===== src/rtl/pipe_pkg.sv =====
// Shared definitions for the skid-buffered pipeline stage: occupancy states,
// default payload/counter widths and a state-to-occupancy helper.
package pipe_pkg;

    // Default payload width: one bundle such as IR/Pc4/Pc/operands
    localparam int DEFAULT_WIDTH = 128;

    // Default width of the back-pressure (stall) counter
    localparam int DEFAULT_CNT_W = 16;

    // Number of entries held by the stage, encoded directly as the state
    typedef enum logic [1:0] {
        EMPTY = 2'd0,
        ONE   = 2'd1,
        TWO   = 2'd2
    } skid_state_t;

    // Translate a state into the number of payloads currently held
    function automatic logic [1:0] occupancy_of(input skid_state_t state);
        logic [1:0] occ;
        occ = 2'd0;
        case (state)
            EMPTY:   occ = 2'd0;
            ONE:     occ = 2'd1;
            TWO:     occ = 2'd2;
            default: occ = 2'd0;
        endcase
        return occ;
    endfunction

    // True when the state leaves room for another payload
    function automatic logic has_room(input skid_state_t state);
        return (state != TWO);
    endfunction

endpackage


===== src/rtl/sat_counter.sv =====
// Saturating up-counter with asynchronous active-high reset. Counts one per
// rising edge while inc is high and sticks at its all-ones maximum.
module sat_counter #(
    parameter int WIDTH = 16
) (
    input  logic             clock,
    input  logic             reset,
    input  logic             inc,
    output logic [WIDTH-1:0] count
);

    logic at_max;

    // Saturation detect: the counter must never wrap back to zero
    always_comb begin
        at_max = (count == {WIDTH{1'b1}});
    end

    // Count register: cleared by reset, advanced only below the maximum
    always_ff @(posedge clock or posedge reset) begin
        if (reset) begin
            count <= '0;
        end else if (inc && !at_max) begin
            count <= count + WIDTH'(1);
        end
    end

endmodule


===== src/rtl/pipe_skid_stage.sv =====
// Two-entry skid-buffered pipeline register. The main entry drives Out_Data
// and the skid entry absorbs the one payload that can arrive while downstream
// stalls, so In_Ready can be a flop with no path from Out_Ready. Flush empties
// both entries; a stall counter records back-pressured cycles.
module pipe_skid_stage
    import pipe_pkg::*;
#(
    parameter int               WIDTH       = DEFAULT_WIDTH,
    parameter logic [WIDTH-1:0] CLEAR_VALUE = '0,
    parameter int               CNT_W       = DEFAULT_CNT_W
) (
    input  logic             Clock,
    input  logic             Reset,
    input  logic             In_Valid,
    output logic             In_Ready,
    input  logic [WIDTH-1:0] In_Data,
    input  logic             Flush,
    output logic             Out_Valid,
    input  logic             Out_Ready,
    output logic [WIDTH-1:0] Out_Data,
    output logic [1:0]       Occupancy,
    output logic [CNT_W-1:0] Stall_Cycles
);

    skid_state_t      state;
    skid_state_t      state_next;
    logic [WIDTH-1:0] main_data;
    logic [WIDTH-1:0] main_next;
    logic [WIDTH-1:0] skid_data;
    logic [WIDTH-1:0] skid_next;
    logic             in_ready_q;
    logic             in_ready_next;
    logic             in_xfer;
    logic             out_xfer;
    logic             stalled;

    // Handshake decode: a flushed input is never accepted, while an output
    // handshake in a flush cycle still counts as delivered downstream
    always_comb begin
        in_xfer  = In_Valid && in_ready_q && !Flush;
        out_xfer = Out_Valid && Out_Ready;
        stalled  = Out_Valid && !Out_Ready;
    end

    // Next-state and next-contents logic; held payloads stay put unless an
    // explicit transfer moves them, and Flush overrides everything
    always_comb begin
        state_next = state;
        main_next  = main_data;
        skid_next  = skid_data;

        case (state)
            EMPTY: begin
                if (in_xfer) begin
                    state_next = ONE;
                    main_next  = In_Data;
                end
            end
            ONE: begin
                if (in_xfer && out_xfer) begin
                    state_next = ONE;
                    main_next  = In_Data;
                end else if (in_xfer) begin
                    state_next = TWO;
                    skid_next  = In_Data;
                end else if (out_xfer) begin
                    state_next = EMPTY;
                    main_next  = CLEAR_VALUE;
                end
            end
            TWO: begin
                if (out_xfer) begin
                    state_next = ONE;
                    main_next  = skid_data;
                    skid_next  = CLEAR_VALUE;
                end
            end
            default: begin
                state_next = EMPTY;
                main_next  = CLEAR_VALUE;
                skid_next  = CLEAR_VALUE;
            end
        endcase

        if (Flush) begin
            state_next = EMPTY;
            main_next  = CLEAR_VALUE;
            skid_next  = CLEAR_VALUE;
        end

        in_ready_next = has_room(state_next);
    end

    // State and payload registers; reset discards both entries immediately
    always_ff @(posedge Clock or posedge Reset) begin
        if (Reset) begin
            state      <= EMPTY;
            main_data  <= CLEAR_VALUE;
            skid_data  <= CLEAR_VALUE;
            in_ready_q <= 1'b1;
        end else begin
            state      <= state_next;
            main_data  <= main_next;
            skid_data  <= skid_next;
            in_ready_q <= in_ready_next;
        end
    end

    // Outputs are decoded from registers only
    always_comb begin
        In_Ready  = in_ready_q;
        Out_Valid = (state != EMPTY);
        Out_Data  = main_data;
        Occupancy = occupancy_of(state);
    end

    sat_counter #(
        .WIDTH(CNT_W)
    ) u_stall_counter (
        .clock(Clock),
        .reset(Reset),
        .inc  (stalled),
        .count(Stall_Cycles)
    );

endmodule


===== config.mk =====
export PLATFORM = asap7
export DESIGN_NAME = pipe_skid_stage
export DESIGN_NICKNAME = d
export VERILOG_FILES = /design/src/rtl/pipe_pkg.sv /design/src/rtl/sat_counter.sv /design/src/rtl/pipe_skid_stage.sv
export SDC_FILE = /design/constraint.sdc
export NUM_CORES = 1
export LEC_CHECK = 0
export BUFFER_PORTS_ARGS = -buffer_cell BUFx4_ASAP7_75t_R
export CORE_MARGIN = 1
export CORE_UTILIZATION = 52
export CORNER = BC
export CTS_BUF_LIST = BUFx4_ASAP7_75t_R BUFx8_ASAP7_75t_R BUFx16f_ASAP7_75t_R
export DETAILED_ROUTE_END_ITERATION = 16
export PLACE_DENSITY = 0.75
export SLEW_MARGIN = 20
export SYNTH_ARGS = -nofsm -noshare
export SYNTH_HDL_FRONTEND = slang
export SYNTH_HIERARCHICAL = 1
export SYNTH_MINIMUM_KEEP_SIZE = 0
export SYNTH_SLANG_ARGS = --single-unit

===== constraint.sdc =====
# times in ps, capacitances in fF
create_clock -name Clock -period 720 [get_ports Clock]
set_clock_uncertainty 10 [all_clocks]
set_input_delay 36 -clock Clock [delete_from_list [all_inputs] [get_ports Clock]]
set_output_delay 36 -clock Clock [all_outputs]
set_load 3 [all_outputs]

==> results.cfg, run 1 <==
[timing]
final.setup.tns_ps = 0
clock.fmax_mhz = 2420
rsz0062_at_grt = false
min_period_ps = 414
hold_viol_final = 0
slew_violations = 0
timing.hold.ws_ps = 4.51
setup_viol = 0
min_period_over_period = 0.575
worst_pin_slew_ps = 238
slew_headroom = 0.257

[worst_setup_path]
end_kind = flip-flop
path_class = reg2reg
cp.required_ps = 766
worst-path-max-fanout = 113
arrival_ps = 460
r2r-start = state[1]
startpoint_type = flip-flop
rr_worst_depth = 7
r2r-end = Out_Data[18]
ff2ff_setup_slack_ps = 306

[floorplanning]
fp.dieW_um = 23.0
dieArea_um2 = 529
die_h_um = 23.0
pin_count = 281
placementRows = 77
initial_core_util = 0.526
core_area_um2 = 436

[placement]
numPortBuffers = 280
dp_hpwl_um = 3280
place_area_um2 = 262
gp_congestion = 0.594

[clocking]
cts_max_level = 2
cts_buffers = 34
clock_path_buffers = 3
clk_pin_slew_worst_paths_ps = 12
cts_tree = built
ctsResizeCount = 0
clock_latency_ps = 72
cts_sinks = 275
cts_root_buffer = BUFx4

[layout]
antenna_cells = 0
layout.nets = 2581
final_area_um2 = 293
layout_commonest_cell = BUFx2
area_growth_syn_to_layout_pct = 27.8
drive_above_1_share = 0.329
mostFrequentLayoutCells = BUFx2, BUFx4, DFFASRHQNx1, TIEHIx1, NOR2x1

[routing]
firstDrtPassIters = 4
routedWlPerCell_um = 2.15
initialDrtViolationCount = 615
drc = 0
viasPerCell = 7.32
vias = 19200
routed_wl_um = 5640
drtAntennaViolNets = 0

[yosys]
yosysSeqAreaShare = 0.455
syn_avg_cell_area_um2 = 0.135
synth_warnings = 33
synth.distinct_cells = 32
syn_area_um2 = 229
syn_inst = 1695
async_flop_share = 1.00
synth_top_area_frac = 0.455
synth_top_cell_by_area = DFFASRHQNx1
synth_ff_type = DFFASRHQNx1
synthTopCellsByArea = DFFASRHQNx1, NOR2x1, AO21x1
ys_ff_latch = 275

[global_route]
grt-ovfl-total = 0
grt_max_degree = 146
track_usage = 0.126
grt_pass1_vias = 17800
grt_pass1_wl_um = 8970

[power]
ir_drop_mv = 2.81
power_density_mw_per_mm2 = 5260
p_leak_uw = 0.142
fin_total_pwr_uw = 1540

[hold_path]
worstHoldStart = In_Data[65]
min_to = Out_Data[65]
hold_depth = 4
min_path_type = in2reg

[job]
cap_viol_max_count = 0

[run_status]
status = finished, final reports clean
synthesized netlist by cell type, types with 2 or more instances:
cell type    count
AND3x1         126
AOI21x1          4
DFFASRHQNx1    275
AND4x1           7
AO21x1         256
OR3x1            9
BUFx6f           7
OR5x1            3
XNOR2x1          7
NAND2x1        136
INVx1          160
OA21x2         131
NOR2x1         261
AND2x2           6
XNOR2x2          4
BUFx12f         11
OR4x1           10
BUFx2          128
BUFx3           12
TIEHIx1          2
OR2x2            2
AO32x1         128
what timing repair did:
action | CTS | global route
endpoints found under the hold margin | 299 | 17
setup buffers | 0 | 0
hold buffers | 289 | 16
cell families (layout without fill, tap and decap cells):
| group | after synthesis | in the layout | share of synthesized area |
|---|---|---|---|
| compound gates | 522 | 522 | 0.225 |
| xor+xnor | 11 | 11 | 0.00814 |
| buf+inv | 320 | 820 | 0.0936 |
| flops | 275 | 275 | 0.455 |
| other cells | 2 | 275 | 0.000382 |
| simple gates | 565 | 565 | 0.218 |
where the power goes:
part           leakage [µW]  internal [µW]  switching (µW)  total, µW
clock               0.00707            289             207        497
sequential           0.0297            481            59.3        540
combinational         0.105            253             250        503
total                 0.142           1020             516       1540
per-layer routing:
| metal | up-vias | GRT usage | routed length (µm) |
|---|---|---|---|
| M1 | 6968 | - | - |
| M2 | 10400 | 0.300 | 1980 |
| M3 | 1554 | 0.255 | 2770 |
| M4 | 229 | 0.0368 | 695 |
| M5 | 2 | 0.0284 | 191 |
| M6 | 0 | 0 | 3 |
| M7 | - | 0 | 0 |
worst max path at each step:
stage	slack, ps	end	depth (start not counted)	start
5_1_grt	309	Out_Data[18]	7	state[1]
4_1_cts	326	skid_data[104]	6	state[1]
2_1_floorplan	5	In_Ready	1	Reset
3_5_place_dp	333	Out_Data[18]	7	state[1]
6_report	306	Out_Data[18]	7	state[1]
3_3_place_gp	334	Out_Data[21]	7	state[1]
critical path: stages (launching register included):
cell	delay, ps
DFFASRHQNx1	48
BUFx6f	30
INVx1	18
OR2x2	20
OA211x2	82
BUFx6f	54
NAND2x1	26
OA21x2	19
metrics by stage:
stage	utilization	setup slack [ps]	cells
after detailed placement	0.601	333	2259
after global placement	0.601	334	2259
after global routing	0.673	309	2622
after floorplan	-	4.90	1968
after CTS	0.668	326	2604
final	0.673	306	2622
registers in the layout (all words and copies together) (netlist names):
signal and flops:
skid_data 128, Out_Data 128, In_Ready 1, state 2, u_stall_counter/count 16
area by class of cell:
cell class                      count  area, µm²
Fill cell                        2244        143
Timing Repair Buffer              603       53.3
Sequential cell                   275        104
Tap cell                          154       4.49
Clock inverter                      2      0.117
Inverter                          161       7.09
Tie cell                          275       12.0
Multi-Input combinational cell   1098        103
Clock buffer                       54       8.28
No activity file was read; power rests on OpenSTA's default activity.
==> run 2: changes to the inputs <==
--- a/config.mk
+++ b/config.mk
@@ -7,11 +7,11 @@
 export LEC_CHECK = 0
 export BUFFER_PORTS_ARGS = -buffer_cell BUFx4_ASAP7_75t_R
 export CORE_MARGIN = 1
-export CORE_UTILIZATION = 52
+export CORE_UTILIZATION = 55
 export CORNER = BC
 export CTS_BUF_LIST = BUFx4_ASAP7_75t_R BUFx8_ASAP7_75t_R BUFx16f_ASAP7_75t_R
 export DETAILED_ROUTE_END_ITERATION = 16
-export PLACE_DENSITY = 0.75
+export PLACE_DENSITY = 0.76
 export SLEW_MARGIN = 20
 export SYNTH_ARGS = -nofsm -noshare
 export SYNTH_HDL_FRONTEND = slang
==> constraint.sdc (replaced) <==
# times in ps, capacitances in fF
create_clock -name Clock -period 410 [get_ports Clock]
set_clock_uncertainty 10 [all_clocks]
set_input_delay 20.5 -clock Clock [delete_from_list [all_inputs] [get_ports Clock]]
set_output_delay 20.5 -clock Clock [all_outputs]
set_load 3 [all_outputs]
==> run 2 against run 1 <==
Against the previous run:
- design area increased by 8.6%
- worst setup slack got worse by 210 ps
- total power increased by 79%
- maximum frequency increased by 33%
==> results.cfg, run 2 (synthesis results as in run 1) <==
[run_status]
status = finished, final reports clean

[routing]
routed_wl_um = 6060
firstDrtPassIters = 4
initialDrtViolationCount = 488
drc = 0
viasPerCell = 7.02
vias = 20800
drtAntennaViolNets = 0
routedWlPerCell_um = 2.05

[worst_setup_path]
end_kind = flip-flop
path_class = reg2reg
startpoint_type = flip-flop
cp.required_ps = 467
worst-path-max-fanout = 111
arrival_ps = 369

[timing]
min_period_over_period = 0.762
clock.fmax_mhz = 3200
slew_violations = 0
final.setup.tns_ps = 0
slew_headroom = 0.189
worst_pin_slew_ps = 260
rsz0062_at_grt = false
setup_viol = 0
min_period_ps = 312
hold_viol_final = 0

[layout]
utilization = 0.772
drive_above_1_share = 0.409
antenna_cells = 0
area_growth_syn_to_layout_pct = 38.8
layout_commonest_cell = BUFx2
mostFrequentLayoutCells = BUFx2, BUFx4, DFFASRHQNx1, TIEHIx1, NOR2x1
layout.nets = 2917

[clocking]
cts_sinks = 275
cts_tree = built
clk_pin_slew_worst_paths_ps = 11
cts_root_buffer = BUFx4
clock_latency_ps = 73
clock_path_buffers = 3
cts_max_level = 2
ctsResizeCount = 0
cts_buffers = 34

[hold_path]
min_path_type = in2reg

[floorplanning]
initial_core_util = 0.556
dieArea_um2 = 502
fp.dieW_um = 22.4
core_area_um2 = 412
pin_count = 281
placementRows = 75
die_h_um = 22.4

[placement]
dp_hpwl_um = 3440
gp_congestion = 0.558
numPortBuffers = 280

[power]
power_density_mw_per_mm2 = 8650
p_leak_uw = 0.163
ir_drop_mv = 5.28
fin_total_pwr_uw = 2750

[global_route]
grt_max_degree = 115
track_usage = 0.135
grt-ovfl-total = 0
grt_pass1_vias = 18500
grt_pass1_wl_um = 9100

[job]
cap_viol_max_count = 0
[run 2: cell count changes in the layout (fill, tap and decap cells not counted), sizes merged]
cell,change
CKINVDC,+1
BUF,+335
[run 2: power breakdown]
group	internal [µW]	switching (µW)
Sequential	845	106
Combinational	468	452
Clock	505	374
Total	1820	932
[run 2: final timing paths]
| path | cells after the start | endpoint | slack [ps] | start |
|---|---|---|---|---|
| worst min register to register | 1 | u_stall_counter/count[15] | 31 | u_stall_counter/count[15] |
| worst min-delay path | 6 | u_stall_counter/count[0] | 5 | Out_Ready |
| worst max-delay path | 6 | Out_Data[41] | 98 | state[1] |
| worst max register to register | 6 | Out_Data[41] | 98 | state[1] |
| max in group asynchronous | 7 | Out_Data[1] | 289 | Reset |
| min in group asynchronous | 6 | Out_Data[8] | 6 | Reset |
[run 2: critical path, cell delays in order, from the launching register on]
cell	delay, ps
DFFASRHQNx1	65
BUFx6f	41
BUFx6f	36
NOR2x1	26
AO21x1	20
AO32x1	22
OA21x2	18
[run 2: layout make-up]
cell class / instances / area (µm²)
clock buffer: 53 / 8.18
clock inverter: 3 / 0.452
fill: 1888 / 94.2
inverter: 161 / 7.12
multi-input combinational: 1098 / 103
sequential: 275 / 104
tap: 150 / 4.37
tie: 275 / 12.0
timing repair buffer: 939 / 78.3
[run 2: timing repair]
item / 4_1_cts / 5_1_grt
setup buffers: 0 / 0
hold buffers: 468 / 159
hold endpoints to repair: 387 / 215
[run 2: layer usage]
layer / routed length (µm) / part of all wire / track usage / up-vias
M7: 0 / 0 / 0 / -
M6: 0 / 0 / 0 / 0
M5: 212 / 0.035 / 0.0362 / 2
M4: 740 / 0.12 / 0.0309 / 227
M3: 3130 / 0.52 / 0.279 / 1813
M2: 1970 / 0.33 / 0.316 / 11100
M1: - / - / - / 7637
[run 2: per-stage QoR]
stage | hold WS, ps | cell area, µm² | instances | setup slack [ps]
floorplan | 16.3 | 241 | 1968 | 41.0
finish | 5.32 | 318 | 2954 | 97.7
global placement | 29.4 | 263 | 2270 | 122
detailed placement | 31.2 | 263 | 2270 | 117
CTS | -35.8 | 306 | 2794 | 99.2
global route | 0.766 | 318 | 2954 | 91.0
